The PDK used here is ASAP7 with modified .lib files: the timing, capacitance and power values were changed, while the .lef, .gds and wire RC files are unchanged. All results below are for the modified .lib, and differ from what the original PDK gives.

<file path="src/rtl/ctrl_pkt_pkg.sv">
// rtl/ctrl_pkt_pkg.sv - shared types and constants for the control packet transmit path
package ctrl_pkt_pkg;

  typedef struct packed {
    logic [15:0] dest;
    logic [15:0] payload;
  } ctrl_packet_t;

  localparam logic [31:0] CTRL_IDLE      = 32'h0;
  localparam logic [15:0] CTRL_CMD_START = 16'hFFFF;

endpackage

</file>
<file path="src/rtl/ctrl_tx_fifo.sv">
// rtl/ctrl_tx_fifo.sv - request queue with synchronous push/pop and registered occupancy
module ctrl_tx_fifo #(
  parameter int DEPTH = 4,
  parameter int W     = 32
) (
  input  logic                   clk,
  input  logic                   rst_n,
  input  logic                   push,
  input  logic [W-1:0]           wdata,
  input  logic                   pop,
  output logic [W-1:0]           rdata,
  output logic                   full,
  output logic                   empty,
  output logic [$clog2(DEPTH):0] count
);

  localparam int AW = $clog2(DEPTH);
  localparam int CW = AW + 1;

  logic [W-1:0]  mem_q [DEPTH];
  logic [W-1:0]  mem_d [DEPTH];
  logic [AW-1:0] wr_ptr_q, wr_ptr_d;
  logic [AW-1:0] rd_ptr_q, rd_ptr_d;
  logic [CW-1:0] count_q, count_d;
  logic          push_ok, pop_ok;

  assign full    = (count_q == CW'(DEPTH));
  assign empty   = (count_q == '0);
  assign count   = count_q;
  assign rdata   = mem_q[rd_ptr_q];
  assign push_ok = push && !full;
  assign pop_ok  = pop && !empty;

  // Pointers wrap for free because DEPTH is a power of two.
  always_comb begin
    mem_d    = mem_q;
    wr_ptr_d = wr_ptr_q;
    rd_ptr_d = rd_ptr_q;
    if (push_ok) begin
      mem_d[wr_ptr_q] = wdata;
      wr_ptr_d        = wr_ptr_q + AW'(1);
    end
    if (pop_ok) begin
      rd_ptr_d = rd_ptr_q + AW'(1);
    end
    count_d = count_q + CW'(push_ok) - CW'(pop_ok);
  end

  always_ff @(posedge clk or negedge rst_n) begin
    if (!rst_n) begin
      for (int i = 0; i < DEPTH; i++) mem_q[i] <= '0;
      wr_ptr_q <= '0;
      rd_ptr_q <= '0;
      count_q  <= '0;
    end else begin
      mem_q    <= mem_d;
      wr_ptr_q <= wr_ptr_d;
      rd_ptr_q <= rd_ptr_d;
      count_q  <= count_d;
    end
  end

endmodule

</file>
<file path="src/rtl/ctrl_packet_tx.sv">
// rtl/ctrl_packet_tx.sv - queues core control requests and emits one framed word in this node's TDM slot
module ctrl_packet_tx
  import ctrl_pkt_pkg::*;
#(
  parameter int DEPTH  = 4,
  parameter int SLOT_W = 16
) (
  input  logic                   clk,
  input  logic                   rst,
  input  logic [SLOT_W-1:0]      node_id,
  input  logic [SLOT_W-1:0]      max_node,
  input  logic                   req_valid,
  output logic                   req_ready,
  input  logic [15:0]            req_dest,
  input  logic [15:0]            req_data,
  output logic [31:0]            control_tx_packet,
  output logic                   tx_sent,
  output logic                   req_err,
  output logic [$clog2(DEPTH):0] fifo_count
);

  logic [SLOT_W-1:0] slot_cnt_q, slot_cnt_d;
  logic [31:0]       pkt_q, pkt_d;
  logic              sent_q, sent_d;
  logic              err_q, err_d;
  logic              full, empty, accept, dest_ok, push, pop, tx_slot;
  logic [31:0]       head;
  ctrl_packet_t      word;

  assign req_ready = !full;
  assign accept    = req_valid && req_ready;
  assign dest_ok   = (req_dest != 16'd0) &&
                     (32'(req_dest) <= 32'(max_node)) &&
                     (32'(req_dest) != 32'(node_id));
  assign push      = accept && dest_ok;
  assign tx_slot   = (slot_cnt_q == node_id);
  assign pop       = tx_slot && !empty;

  always_comb begin
    word.dest    = req_dest;
    word.payload = req_data;
  end

  ctrl_tx_fifo #(.DEPTH(DEPTH), .W(32)) u_fifo (
    .clk   (clk),
    .rst_n (rst),
    .push  (push),
    .wdata (word),
    .pop   (pop),
    .rdata (head),
    .full  (full),
    .empty (empty),
    .count (fifo_count)
  );

  // A shrunk max_node can leave the counter beyond the frame; restart at 1.
  always_comb begin
    slot_cnt_d = slot_cnt_q + SLOT_W'(1);
    if (max_node == '0 || slot_cnt_q >= max_node) slot_cnt_d = SLOT_W'(1);
    pkt_d  = pop ? head : CTRL_IDLE;
    sent_d = pop;
    err_d  = accept && !dest_ok;
  end

  always_ff @(posedge clk or negedge rst) begin
    if (!rst) begin
      slot_cnt_q <= SLOT_W'(1);
      pkt_q      <= CTRL_IDLE;
      sent_q     <= 1'b0;
      err_q      <= 1'b0;
    end else begin
      slot_cnt_q <= slot_cnt_d;
      pkt_q      <= pkt_d;
      sent_q     <= sent_d;
      err_q      <= err_d;
    end
  end

  assign control_tx_packet = pkt_q;
  assign tx_sent           = sent_q;
  assign req_err           = err_q;

endmodule
</file>
<file path="config.mk">
export PLATFORM = asap7
export DESIGN_NAME = ctrl_packet_tx
export DESIGN_NICKNAME = d
export VERILOG_FILES = /design/src/rtl/ctrl_pkt_pkg.sv /design/src/rtl/ctrl_tx_fifo.sv /design/src/rtl/ctrl_packet_tx.sv
export SDC_FILE = /design/constraint.sdc
export NUM_CORES = 1
export LEC_CHECK = 0
export BUFFER_PORTS_ARGS = -buffer_cell BUFx2_ASAP7_75t_R
export CAP_MARGIN = 20
export CORE_ASPECT_RATIO = 0.5
export CORE_MARGIN = 1.2
export CORE_UTILIZATION = 37
export CORNER = WC
export DETAILED_ROUTE_END_ITERATION = 8
export HOLD_SLACK_MARGIN = 2.0
export MAX_ROUTING_LAYER = M5
export PLACE_DENSITY = 0.62
export SLEW_MARGIN = 20
export SYNTH_ARGS = -nofsm -noshare
export SYNTH_HDL_FRONTEND = slang
export SYNTH_SLANG_ARGS = --single-unit
export WC_NLDM_LIB_FILES = /design/modified/asap7sc7p5t_AO_RVT_SS_nldm_211120.lib /design/modified/asap7sc7p5t_INVBUF_RVT_SS_nldm_220122.lib /design/modified/asap7sc7p5t_OA_RVT_SS_nldm_211120.lib /design/modified/asap7sc7p5t_SIMPLE_RVT_SS_nldm_211120.lib /design/modified/asap7sc7p5t_SEQ_RVT_SS_nldm_220123.lib
</file>
<file path="constraint.sdc">
# times in ps, capacitances in fF
create_clock -name clk -period 3210 [get_ports clk]
set_clock_uncertainty 20 [all_clocks]
set_input_delay 160.5 -clock clk [delete_from_list [all_inputs] [get_ports clk]]
set_output_delay 160.5 -clock clk [all_outputs]
set_load 2 [all_outputs]
</file>
<file path="asap7_excerpts/config.mk">
# Excerpt of asap7/config.mk
# The design's config.mk overrides what is set with ?=.
export DONT_USE_CELLS          = *x1p*_ASAP7* *xp*_ASAP7*
export DONT_USE_CELLS          += SDF* ICG*
export PLACE_DENSITY ?= 0.60
export MIN_ROUTING_LAYER       ?= M2
export MIN_CLK_ROUTING_LAYER   ?= M4
export MAX_ROUTING_LAYER       ?= M7
</file>
<file path="asap7_excerpts/tech.lef">
# Excerpt of asap7/lef/asap7_tech_1x_201209.lef
LAYER M1
  TYPE ROUTING ;
  DIRECTION VERTICAL ;
  PITCH 0.036 ;
  WIDTH 0.018 ;
END M1
LAYER M2
  TYPE ROUTING ;
  DIRECTION HORIZONTAL ;
  WIDTH 0.018 ;
  PITCH 0.045 0.036 ;
END M2
LAYER M3
  TYPE ROUTING ;
  DIRECTION VERTICAL ;
  PITCH 0.036 ;
  WIDTH 0.018 ;
END M3
LAYER M4
  TYPE ROUTING ;
  DIRECTION HORIZONTAL ;
  PITCH 0.048 ;
  WIDTH 0.024 ;
END M4
LAYER M5
  TYPE ROUTING ;
  DIRECTION VERTICAL ;
  PITCH 0.048 ;
  WIDTH 0.024 ;
END M5
LAYER M6
  TYPE ROUTING ;
  DIRECTION HORIZONTAL ;
  PITCH 0.064 ;
  WIDTH 0.032 ;
END M6
LAYER M7
  TYPE ROUTING ;
  DIRECTION VERTICAL ;
  PITCH 0.064 ;
  WIDTH 0.032 ;
  TYPE ROUTING ;
  DIRECTION VERTICAL ;
END M7
# Excerpt of asap7/lef/asap7sc7p5t_28_R_1x_220121a.lef
SITE asap7sc7p5t
  CLASS CORE ;
  SIZE 0.054 BY 0.270 ;
END asap7sc7p5t
</file>
<file path="asap7_excerpts/setRC.tcl">
# Excerpt of asap7/setRC.tcl
# Resistance in kohm and capacitance in fF, per um of wire. Final timing uses extracted values instead.
set_layer_rc -layer M2 -resistance 4.62311E-02 -capacitance 1.84542E-01
set_layer_rc -layer M3 -resistance 3.63251E-02 -capacitance 1.53955E-01
set_layer_rc -layer M4 -resistance 2.03083E-02 -capacitance 1.89434E-01
set_layer_rc -layer M5 -resistance 1.93005E-02 -capacitance 1.71593E-01
set_layer_rc -layer M6 -resistance 1.18619E-02 -capacitance 1.76146E-01
set_layer_rc -layer M7 -resistance 1.25311E-02 -capacitance 1.47030E-01
set_wire_rc -signal -resistance 3.23151E-02 -capacitance 1.73323E-01
set_wire_rc -clock -resistance 5.13971E-02 -capacitance 1.44549E-01
</file>
<file path="asap7_excerpts/modified/cells.lib">
/* modified .lib: these are not the original PDK's values */
/* An excerpt, not the whole library; the values are the modified ones that the flow read. It holds,
   for a selection of cell families, the type with the most total area after synthesis. It also
   covers part of the worst setup path after synthesis. Some of that path's arcs have their delay
   table, with only the index points near the path's slews and loads. Of an arc's conditions, only
   those that set its delay on the path are kept. Further tables are examples, with their first few
   index points only. All files have the units and conditions of the first. Everything else is left
   out. */
/* /design/modified/asap7sc7p5t_AO_RVT_SS_nldm_211120.lib (modified) */
library (asap7sc7p5t_AO_RVT_SS_nldm_211120) {
  delay_model : table_lookup;
  capacitive_load_unit (1,ff);
  leakage_power_unit : "1pW";
  time_unit : "1ps";
  voltage_unit : "1V";
  nom_voltage : 0.63;
  lu_table_template (delay_template_7x7_x1) {
    variable_1 : input_net_transition;
    variable_2 : total_output_net_capacitance;
  }
  power_lut_template (power_template_7x7_x1) {
    variable_1 : input_transition_time;
    variable_2 : total_output_net_capacitance;
  }
  cell (AO21x1_ASAP7_75t_R) {
    area : 0.08748;
    leakage_power () {
      value : 2903.94;
    }
    pin (Y) {
      direction : output;
      function : "(A1 * A2) + (B)";
      timing () {
        related_pin : "A1";
        timing_sense : positive_unate;
        timing_type : combinational;
        cell_rise (delay_template_7x7_x1) {
          index_1 ("5, 10, 20");
          index_2 ("0.72, 1.44");
          values ( \
            "46.3625, 56.2281", \
            "48.735, 58.6064", \
            "53.3237, 63.1307" \
          );
        }
      }
      internal_power () {
        related_pin : "B";
        when : "(!A1 * !A2)";
        rise_power (power_template_7x7_x1) {
          index_1 ("5, 10, 20");
          index_2 ("0.72, 1.44");
          values ( \
            "0.0668796, 0.0690736", \
            "0.0649423, 0.0672212", \
            "0.0613804, 0.0633968" \
          );
        }
      }
    }
    pin (A1) {
      direction : input;
      capacitance : 0.514506;
    }
    pin (A2) {
      direction : input;
      capacitance : 0.528252;
    }
    pin (B) {
      direction : input;
      capacitance : 0.529141;
    }
  }
}
/* /design/modified/asap7sc7p5t_INVBUF_RVT_SS_nldm_220122.lib (modified) */
library (asap7sc7p5t_INVBUF_RVT_SS_nldm_211120) {
  lu_table_template (delay_template_7x7_x1) {
    variable_1 : input_net_transition;
    variable_2 : total_output_net_capacitance;
  }
  cell (BUFx2_ASAP7_75t_R) {
    area : 0.0729;
    leakage_power () {
      value : 3300.33;
    }
    pin (Y) {
      direction : output;
      function : "A";
      timing () {
        related_pin : "A";
        timing_sense : positive_unate;
        timing_type : combinational;
        cell_rise (delay_template_7x7_x1) {
          index_1 ("5, 10");
          index_2 ("1.44, 2.88, 5.76");
          values ( \
            "43.9328, 53.4686, 70.8577", \
            "47.3476, 56.9261, 74.1362" \
          );
        }
      }
    }
    pin (A) {
      direction : input;
      capacitance : 0.633125;
    }
  }
  cell (INVx1_ASAP7_75t_R) {
    area : 0.04374;
    leakage_power () {
      value : 777.874;
    }
    pin (Y) {
      direction : output;
      function : "!A";
      timing () {
        related_pin : "A";
        timing_sense : negative_unate;
        timing_type : combinational;
        cell_rise (delay_template_7x7_x1) {
          index_1 ("5, 10");
          index_2 ("0.72, 1.44");
          values ( \
            "10.7309, 15.7932", \
            "12.6419, 17.7391" \
          );
        }
      }
    }
    pin (A) {
      direction : input;
      capacitance : 0.746608;
    }
  }
}
/* /design/modified/asap7sc7p5t_OA_RVT_SS_nldm_211120.lib (modified) */
library (asap7sc7p5t_OA_RVT_SS_nldm_211120) {
  lu_table_template (delay_template_7x7_x1) {
    variable_1 : input_net_transition;
    variable_2 : total_output_net_capacitance;
  }
  cell (OA211x2_ASAP7_75t_R) {
    area : 0.11664;
    leakage_power () {
      value : 2783.45;
    }
    pin (Y) {
      direction : output;
      function : "(A1 * B * C) + (A2 * B * C)";
      timing () {
        related_pin : "A1";
        timing_sense : positive_unate;
        timing_type : combinational;
        cell_rise (delay_template_7x7_x1) {
          index_1 ("5, 10");
          index_2 ("1.44, 2.88, 5.76");
          values ( \
            "63.561, 74.5221, 92.8702", \
            "65.892, 76.8262, 95.1965" \
          );
        }
      }
    }
    pin (A1) {
      direction : input;
      capacitance : 0.565647;
    }
    pin (A2) {
      direction : input;
      capacitance : 0.601754;
    }
    pin (B) {
      direction : input;
      capacitance : 0.456178;
    }
    pin (C) {
      direction : input;
      capacitance : 0.468945;
    }
  }
}
/* /design/modified/asap7sc7p5t_SIMPLE_RVT_SS_nldm_211120.lib (modified) */
library (asap7sc7p5t_SIMPLE_RVT_SS_nldm_211120) {
  lu_table_template (delay_template_7x7_x1) {
    variable_1 : input_net_transition;
    variable_2 : total_output_net_capacitance;
  }
  power_lut_template (power_template_7x7_x1) {
    variable_1 : input_transition_time;
    variable_2 : total_output_net_capacitance;
  }
  cell (AND3x1_ASAP7_75t_R) {
    area : 0.08748;
    leakage_power () {
      value : 1990.3;
    }
    pin (Y) {
      direction : output;
      function : "(A * B * C)";
      timing () {
        related_pin : "B";
        timing_sense : positive_unate;
        timing_type : combinational;
        cell_rise (delay_template_7x7_x1) {
          index_1 ("20, 40");
          index_2 ("0.72, 1.44");
          values ( \
            "73.9756, 85.6075", \
            "83.3168, 94.8856" \
          );
        }
      }
      internal_power () {
        related_pin : "C";
        rise_power (power_template_7x7_x1) {
          index_1 ("5, 10, 20");
          index_2 ("0.72, 1.44, 2.88");
          values ( \
            "0.0549243, 0.0569653, 0.0590639", \
            "0.0536135, 0.0556092, 0.0577057", \
            "0.0517876, 0.053657, 0.0557085" \
          );
        }
      }
    }
    pin (A) {
      direction : input;
      capacitance : 0.488315;
    }
    pin (B) {
      direction : input;
      capacitance : 0.454908;
    }
    pin (C) {
      direction : input;
      capacitance : 0.454205;
    }
  }
  cell (MAJx2_ASAP7_75t_R) {
    area : 0.13122;
    leakage_power () {
      value : 4977.7;
    }
    pin (Y) {
      direction : output;
      function : "(A * B) + (A * C) + (B * C)";
      timing () {
        related_pin : "A";
        timing_sense : positive_unate;
        timing_type : combinational;
        cell_rise (delay_template_7x7_x1) {
          index_1 ("5, 10");
          index_2 ("1.44, 2.88, 5.76");
          values ( \
            "44.0769, 52.2633, 66.4398", \
            "46.1972, 54.3608, 68.5545" \
          );
        }
      }
    }
    pin (A) {
      direction : input;
      capacitance : 0.594792;
    }
    pin (B) {
      direction : input;
      capacitance : 1.11947;
    }
    pin (C) {
      direction : input;
      capacitance : 0.944404;
    }
  }
  cell (NAND2x1_ASAP7_75t_R) {
    area : 0.08748;
    leakage_power () {
      value : 2447.76;
    }
    pin (Y) {
      direction : output;
      function : "(!A) + (!B)";
      timing () {
        related_pin : "A";
        timing_sense : negative_unate;
        timing_type : combinational;
        cell_rise (delay_template_7x7_x1) {
          index_1 ("5, 10");
          index_2 ("0.72, 1.44, 2.88");
          values ( \
            "17.3606, 22.8654, 33.6431", \
            "19.2676, 24.8196, 35.6421" \
          );
        }
      }
    }
    pin (A) {
      direction : input;
      capacitance : 0.924899;
    }
    pin (B) {
      direction : input;
      capacitance : 0.924444;
    }
  }
  cell (NOR3x1_ASAP7_75t_R) {
    area : 0.16038;
    leakage_power () {
      value : 2138.03;
    }
    pin (Y) {
      direction : output;
      function : "(!A * !B * !C)";
      timing () {
        related_pin : "A";
        timing_sense : negative_unate;
        timing_type : combinational;
        cell_rise (delay_template_7x7_x1) {
          index_1 ("5, 10, 20");
          index_2 ("0.72, 1.44, 2.88");
          values ( \
            "24.5965, 33.1195, 49.6929", \
            "26.4827, 35.0982, 51.7613", \
            "31.0858, 39.4623, 56.3101" \
          );
        }
      }
    }
    pin (A) {
      direction : input;
      capacitance : 1.27375;
    }
    pin (B) {
      direction : input;
      capacitance : 1.23471;
    }
    pin (C) {
      direction : input;
      capacitance : 1.18824;
    }
  }
  cell (OR2x2_ASAP7_75t_R) {
    area : 0.08748;
    pin (Y) {
      direction : output;
      function : "(A) + (B)";
      timing () {
        related_pin : "B";
        timing_sense : positive_unate;
        timing_type : combinational;
        cell_fall (delay_template_7x7_x1) {
          index_1 ("40, 80");
          index_2 ("1.44, 2.88, 5.76");
          values ( \
            "88.7213, 98.9513, 115.826", \
            "108.215, 118.903, 136.331" \
          );
        }
      }
    }
    pin (A) {
      direction : input;
      capacitance : 0.581832;
    }
    pin (B) {
      direction : input;
      capacitance : 0.59879;
    }
  }
  cell (OR3x1_ASAP7_75t_R) {
    area : 0.08748;
    leakage_power () {
      value : 2535.67;
    }
    pin (Y) {
      direction : output;
      function : "(A) + (B) + (C)";
      timing () {
        related_pin : "C";
        timing_sense : positive_unate;
        timing_type : combinational;
        cell_fall (delay_template_7x7_x1) {
          index_1 ("40, 80");
          index_2 ("0.72, 1.44, 2.88");
          values ( \
            "98.4242, 109.288, 127.013", \
            "110.047, 121.336, 139.492" \
          );
        }
      }
    }
    pin (A) {
      direction : input;
      capacitance : 0.67549;
    }
    pin (B) {
      direction : input;
      capacitance : 0.628411;
    }
    pin (C) {
      direction : input;
      capacitance : 0.629052;
    }
  }
  cell (OR3x2_ASAP7_75t_R) {
    area : 0.10206;
    pin (Y) {
      direction : output;
      function : "(A) + (B) + (C)";
      timing () {
        related_pin : "C";
        timing_sense : positive_unate;
        timing_type : combinational;
        cell_fall (delay_template_7x7_x1) {
          index_1 ("20, 40, 80");
          index_2 ("2.88, 5.76");
          values ( \
            "125.706, 145.752", \
            "132.902, 152.896", \
            "146.138, 166.24" \
          );
        }
      }
    }
    pin (A) {
      direction : input;
      capacitance : 0.67618;
    }
    pin (B) {
      direction : input;
      capacitance : 0.625775;
    }
    pin (C) {
      direction : input;
      capacitance : 0.662104;
    }
  }
  cell (TIEHIx1_ASAP7_75t_R) {
    area : 0.04374;
    leakage_power () {
      value : 1.33165;
    }
    pin (H) {
      direction : output;
      function : "1";
    }
  }
  cell (XOR2x2_ASAP7_75t_R) {
    area : 0.16038;
    leakage_power () {
      value : 4443.57;
    }
    pin (Y) {
      direction : output;
      function : "(A * !B) + (!A * B)";
      timing () {
        related_pin : "B";
        timing_sense : negative_unate;
        timing_type : combinational;
        when : "A";
        cell_rise (delay_template_7x7_x1) {
          index_1 ("40, 80");
          index_2 ("1.44, 2.88, 5.76");
          values ( \
            "77.9133, 85.6699, 99.0818", \
            "90.7894, 98.5265, 111.962" \
          );
        }
      }
    }
    pin (A) {
      direction : input;
      capacitance : 0.889618;
    }
    pin (B) {
      direction : input;
      capacitance : 0.946214;
    }
  }
}
/* /design/modified/asap7sc7p5t_SEQ_RVT_SS_nldm_220123.lib (modified) */
library (asap7sc7p5t_SEQ_RVT_SS_nldm_220123) {
  lu_table_template (delay_template_7x7) {
    variable_1 : input_net_transition;
    variable_2 : total_output_net_capacitance;
  }
  power_lut_template (passive_power_template_7x1) {
    variable_1 : input_transition_time;
  }
  cell (DFFASRHQNx1_ASAP7_75t_R) {
    area : 0.37908;
    leakage_power () {
      value : 9130.01;
    }
    pin (QN) {
      direction : output;
      function : "IQN";
      timing () {
        related_pin : "CLK";
        timing_sense : non_unate;
        timing_type : rising_edge;
        cell_fall (delay_template_7x7) {
          index_1 ("5, 10, 20");
          index_2 ("2.88, 5.76");
          values ( \
            "131.945, 158.044", \
            "134.303, 160.383", \
            "138.98, 165.072" \
          );
        }
      }
    }
    pin (CLK) {
      direction : input;
      capacitance : 0.559837;
      internal_power () {
        when : "(!D * !RESETN * !SETN * !QN)";
        rise_power (passive_power_template_7x1) {
          index_1 ("5, 10, 20");
          values ( \
            "0.188919, 0.187519, 0.185303" \
          );
        }
      }
    }
    pin (D) {
      direction : input;
      capacitance : 0.680876;
    }
    pin (RESETN) {
      direction : input;
      capacitance : 0.908192;
    }
    pin (SETN) {
      direction : input;
      capacitance : 1.32407;
    }
    ff (IQN,IQNN) {
      clear : "!SETN";
      clocked_on : "CLK";
      next_state : "!D";
      preset : "!RESETN";
    }
  }
}
</file>
(results with the modified .lib)
# The excerpt's cells in the synthesized netlist
# synth_cell_usage
lib_cell,count,total_area_um2
DFFASRHQNx1,185,70.130
AND3x1,135,11.810
AO21x1,122,10.673
OA211x2,72,8.398
INVx1,183,8.004
NAND2x1,79,6.911
XOR2x2,37,5.934
BUFx2,68,4.957
MAJx2,9,1.181
OR3x1,8,0.700
OR2x2,3,0.262
NOR3x1,1,0.160
OR3x2,1,0.102
TIEHIx1,1,0.044
types not in the excerpt (21),144,17.088
all cells,1048,146.354

# Worst setup path after synthesis, arc by arc
# Ideal clock, no wire load.
# synth_launch
path_kind,reg-to-reg
launch_clock_arrival_ps,0.0
# synth_path_arcs
lib_cell,arc,edge_in_out,input_transition_ps,fanout,load_fF,arc_delay_ps
DFFASRHQNx1,CLK to QN,rise to fall,0.0,6,5.40,152.5
OR4x2,B to Y,fall to fall,106.3,5,3.75,192.8
OR4x2,D to Y,fall to fall,82.4,4,3.10,179.0
OR3x1,C to Y,fall to fall,74.6,3,1.97,126.3
OR2x2,B to Y,fall to fall,65.5,4,3.14,113.2
OR3x2,C to Y,fall to fall,55.5,4,3.10,139.6
OR3x1,C to Y,fall to fall,66.6,3,2.47,130.2
XOR2x2,B to Y,fall to rise,74.8,1,0.45,83.8
AND3x1,B to Y,rise to rise,20.1,1,0.68,73.4
# synth_path_end
arrival_ps,1190.8
t_required_ps,3136.6
path_slack_ps,1945.7

(results with the modified .lib)
==> metrics <==
Post-layout nets=approximately 1.4k; CTS tree=done; crit path time final=roughly 1300 ps; Total Routing Usage GR=10.8%; CTS Buf Count=17; Slew Viols, Final=0; drt via density=7.09; Worst Setup Start Kind=flop; instance count of the mapped netlist=between 1k and 1.5k; Synth cell types=35; async set or reset register ratio after synthesis=100%; global route overflow=0; Inserted Diodes=0; DR WL M3=about 1600 um; DR pass1 iterations=4; CP Capture Type=flop; fin crit share=41.5%; clock slew at reported path FFs=47 ps; list of most frequent post-synthesis cells=DFFASRHQNx1 (185), INVx1 (183), AND3x1 (135); row count=51; Clock power frac=a little under a third; largest area contributor in the netlist=DFFASRHQNx1; power share of the combinational group=between 30% and 40%; hold crit path type=input pin to async pin; status=completed; drt wl/cell=2.30 um; WP buf/inv=0; slowest cell delay on critical path=202 ps; Post-Syn Area=146 um^2; Seq/Total Area, Yosys=a little under half; dpl hpwl=between 2000 and 2500 um; H-tree levels=4; routed wire length=3390 um; Int Pwr=0.000126 W; Die Y=16.5 um; RSZ-0062 raised after global routing=no; pwr dens=between 1000 and 1500 nW/um^2; Finish-stage setup viols=0; # DRC=0; critical path type=flop to flop; M2 Routed Length=1350 um; Post-Syn Area per Cell=between 0.1 and 0.15 um^2; P&R area growth vs syn=19.1%; total of max-cap violations=0; post-CTS setup buffer count=0; CTS sink cnt=185; CORE AREA=387 um^2; cell family with most CP delay=simple AND/OR/NAND/NOR gates; clk root buf=BUFx8; CP required=3390 ps; vias in the first global route=9773; global-route wire length before repair=roughly 5200 um; Crit Path Max Fanout=6; part of the power in registers=38.5%; width of the die=slightly above 30 um; hold_buf cts=4; Max VDD drop=between 0.5 and 0.6 mV; Crit-path slowest cell=OR4x2; initial DRC count=266; Leak=just over 3000 nW; predominant post-synthesis flop cell=DFFASRHQNx1; Initial Util=37.9%; global placement routability congestion=between 0.6 and 0.7; CTS Buffer Depth=2; share of cells above drive strength 1=a little under 30%; CP Data Arrival Time=1511 ps; Slew HR=23.5%; vias=10.5k; final antenna-violating net count=0; final setup TNS=0 ps; PortBufs=between 100 and 150; final count of hold timing violations=0; Least-Margin Pin Slew=about 240 ps; pin count of the biggest net entering global routing=59; Psw=0.0000771 W; top-count cell post-synth=DFFASRHQNx1; fmax=751 MHz; total die area=503 um^2; post-synth top area share=47.9%; switching portion of total power=37.3%; final hold slack=9.81 ps; worst path cell trace=OR4x2 > OR4x2 > OR3x1 > OR2x2 > OR3x2 > OR3x1 > XOR2x2 > AND3x1; Synth area leaders=DFFASRHQNx1 (48%), AND3x1 (8.1%), AO21x1 (7.3%), OA211x2 (5.7%), INVx1 (5.5%); WL M4=278 um; Top Ports=105; yosys warns=1; DR top layer=M5; flops & latches, synth=approximately 190; Skew-Pair Late Insertion Delay=251 ps
-- power by group through the flow --
stage | clock network, W | logic (W) | registers, W
after floorplan | 0 | 0.0000545 | 0.0000783
final | 0.0000618 | 0.0000650 | 0.0000795
after detailed placement | 0 | 0.0000637 | 0.0000810
after global routing | 0.0000643 | 0.0000687 | 0.0000808
after global placement | 0 | 0.0000616 | 0.0000807
after CTS | 0.0000622 | 0.0000642 | 0.0000797
-- state kept, by name, summed over array words and instances, names as in the netlist --
register	cells
u_fifo.mem_q	128
control_tx_packet	32
slot_cnt_q	16
u_fifo.count	3
u_fifo.rd_ptr_q	2
u_fifo.wr_ptr_q	2
req_err	1
tx_sent	1
-- area by class of cell --
type / count / area (um^2)
clock inverter: 13 / 1.78
clock buffer: 19 / 5.54
tap: 128 / 3.73
fill: 1942 / 212
tie: 185 / 8.09
inverter: 183 / 8.05
multi-input combinational: 608 / 62.9
timing repair buffer: 153 / 14.1
sequential: 185 / 70.1
-- stage by stage --
| step | setup slack, ps | area (um^2) | cells | power, W | utilization (%) |
|---|---|---|---|---|---|
| after CTS | 1877 | 172 | 1462 | 0.000206 | 44.5 |
| after floorplan | 1946 | 154 | 1232 | 0.000133 | - |
| after detailed placement | 1656 | 164 | 1426 | 0.000145 | 42.5 |
| final | 1879 | 174 | 1474 | 0.000206 | 45.1 |
| after global routing | 1839 | 174 | 1474 | 0.000214 | 45.1 |
| after global placement | 1654 | 162 | 1412 | 0.000142 | 42.0 |
-- metal layers --
| metal | global-route usage (%) | vias up |
|---|---|---|
| M7 | - | - |
| M6 | - | 0 |
| M5 | 2.25 | 0 |
| M4 | 2.05 | 105 |
| M3 | 16.7 | 603 |
| M2 | 19.3 | 5876 |
| M1 | - | 3866 |
-- logic make-up (layout without fill, tap and decap cells) --
logic type | Yosys count | count (layout) | synth area share [%]
flip-flops | 185 | 185 | 47.9
adder cells (fa/ha/maj) | 10 | 10 | 0.946
AO/OA/AOI/OAI | 272 | 272 | 19.1
AND/OR/NAND/NOR | 270 | 270 | 16.8
other | 1 | 185 | 0.0299
XOR/XNOR | 56 | 56 | 6.14
buffers and inverters | 254 | 368 | 9.06
-- layout by cell type (no fill, tap or decap), types with 3 or more instances in the layout --
cell type and instances:
DFFASRHQNx1 185, TIEHIx1 185, INVx1 181, AND3x1 135
AO21x1 122, BUFx2 111, NAND2x1 79, OA211x2 72
OA21x2 41, XOR2x2 37, XNOR2x2 19, BUFx16f 18
BUFx3 16, AND2x2 12, AOI21x1 12, MAJx2 9
OAI21x1 9, AND4x1 8, OR3x1 8, BUFx6f 8
INVx2 6, AND4x2 6, OA22x2 5, OR4x1 5
BUFx5 5, AOI22x1 4, OR5x1 4, INVx3 4
AO22x1 3, AO221x1 3, NAND3x1 3, OR2x2 3
BUFx8 3, CKINVDCx6p67 3, BUFx4f 3, BUFx12 3
-- final timing paths --
check	start	slack, ps	depth (start not counted)	end
setup / recovery	slot_cnt_q[2]$_DFF_PN0_	1879	8	slot_cnt_q[14]$_DFF_PN0_
hold / removal	rst	10	3	u_fifo.mem_q[73]$_DFFE_PN0P_
setup reg to reg	slot_cnt_q[2]$_DFF_PN0_	1879	8	slot_cnt_q[14]$_DFF_PN0_
hold reg to reg	u_fifo.mem_q[61]$_DFFE_PN0P_	114	1	u_fifo.mem_q[61]$_DFFE_PN0P_
max in group asynchronous	rst	2472	7	u_fifo.mem_q[86]$_DFFE_PN0P_
min in group clk	req_dest[15]	12	2	u_fifo.mem_q[31]$_DFFE_PN0P_
-- worst min-delay path, stage by stage --
cell,delay (ps)
BUFx2,37
BUFx8,63
BUFx8,82
Power figures use the tool's default switching activity.
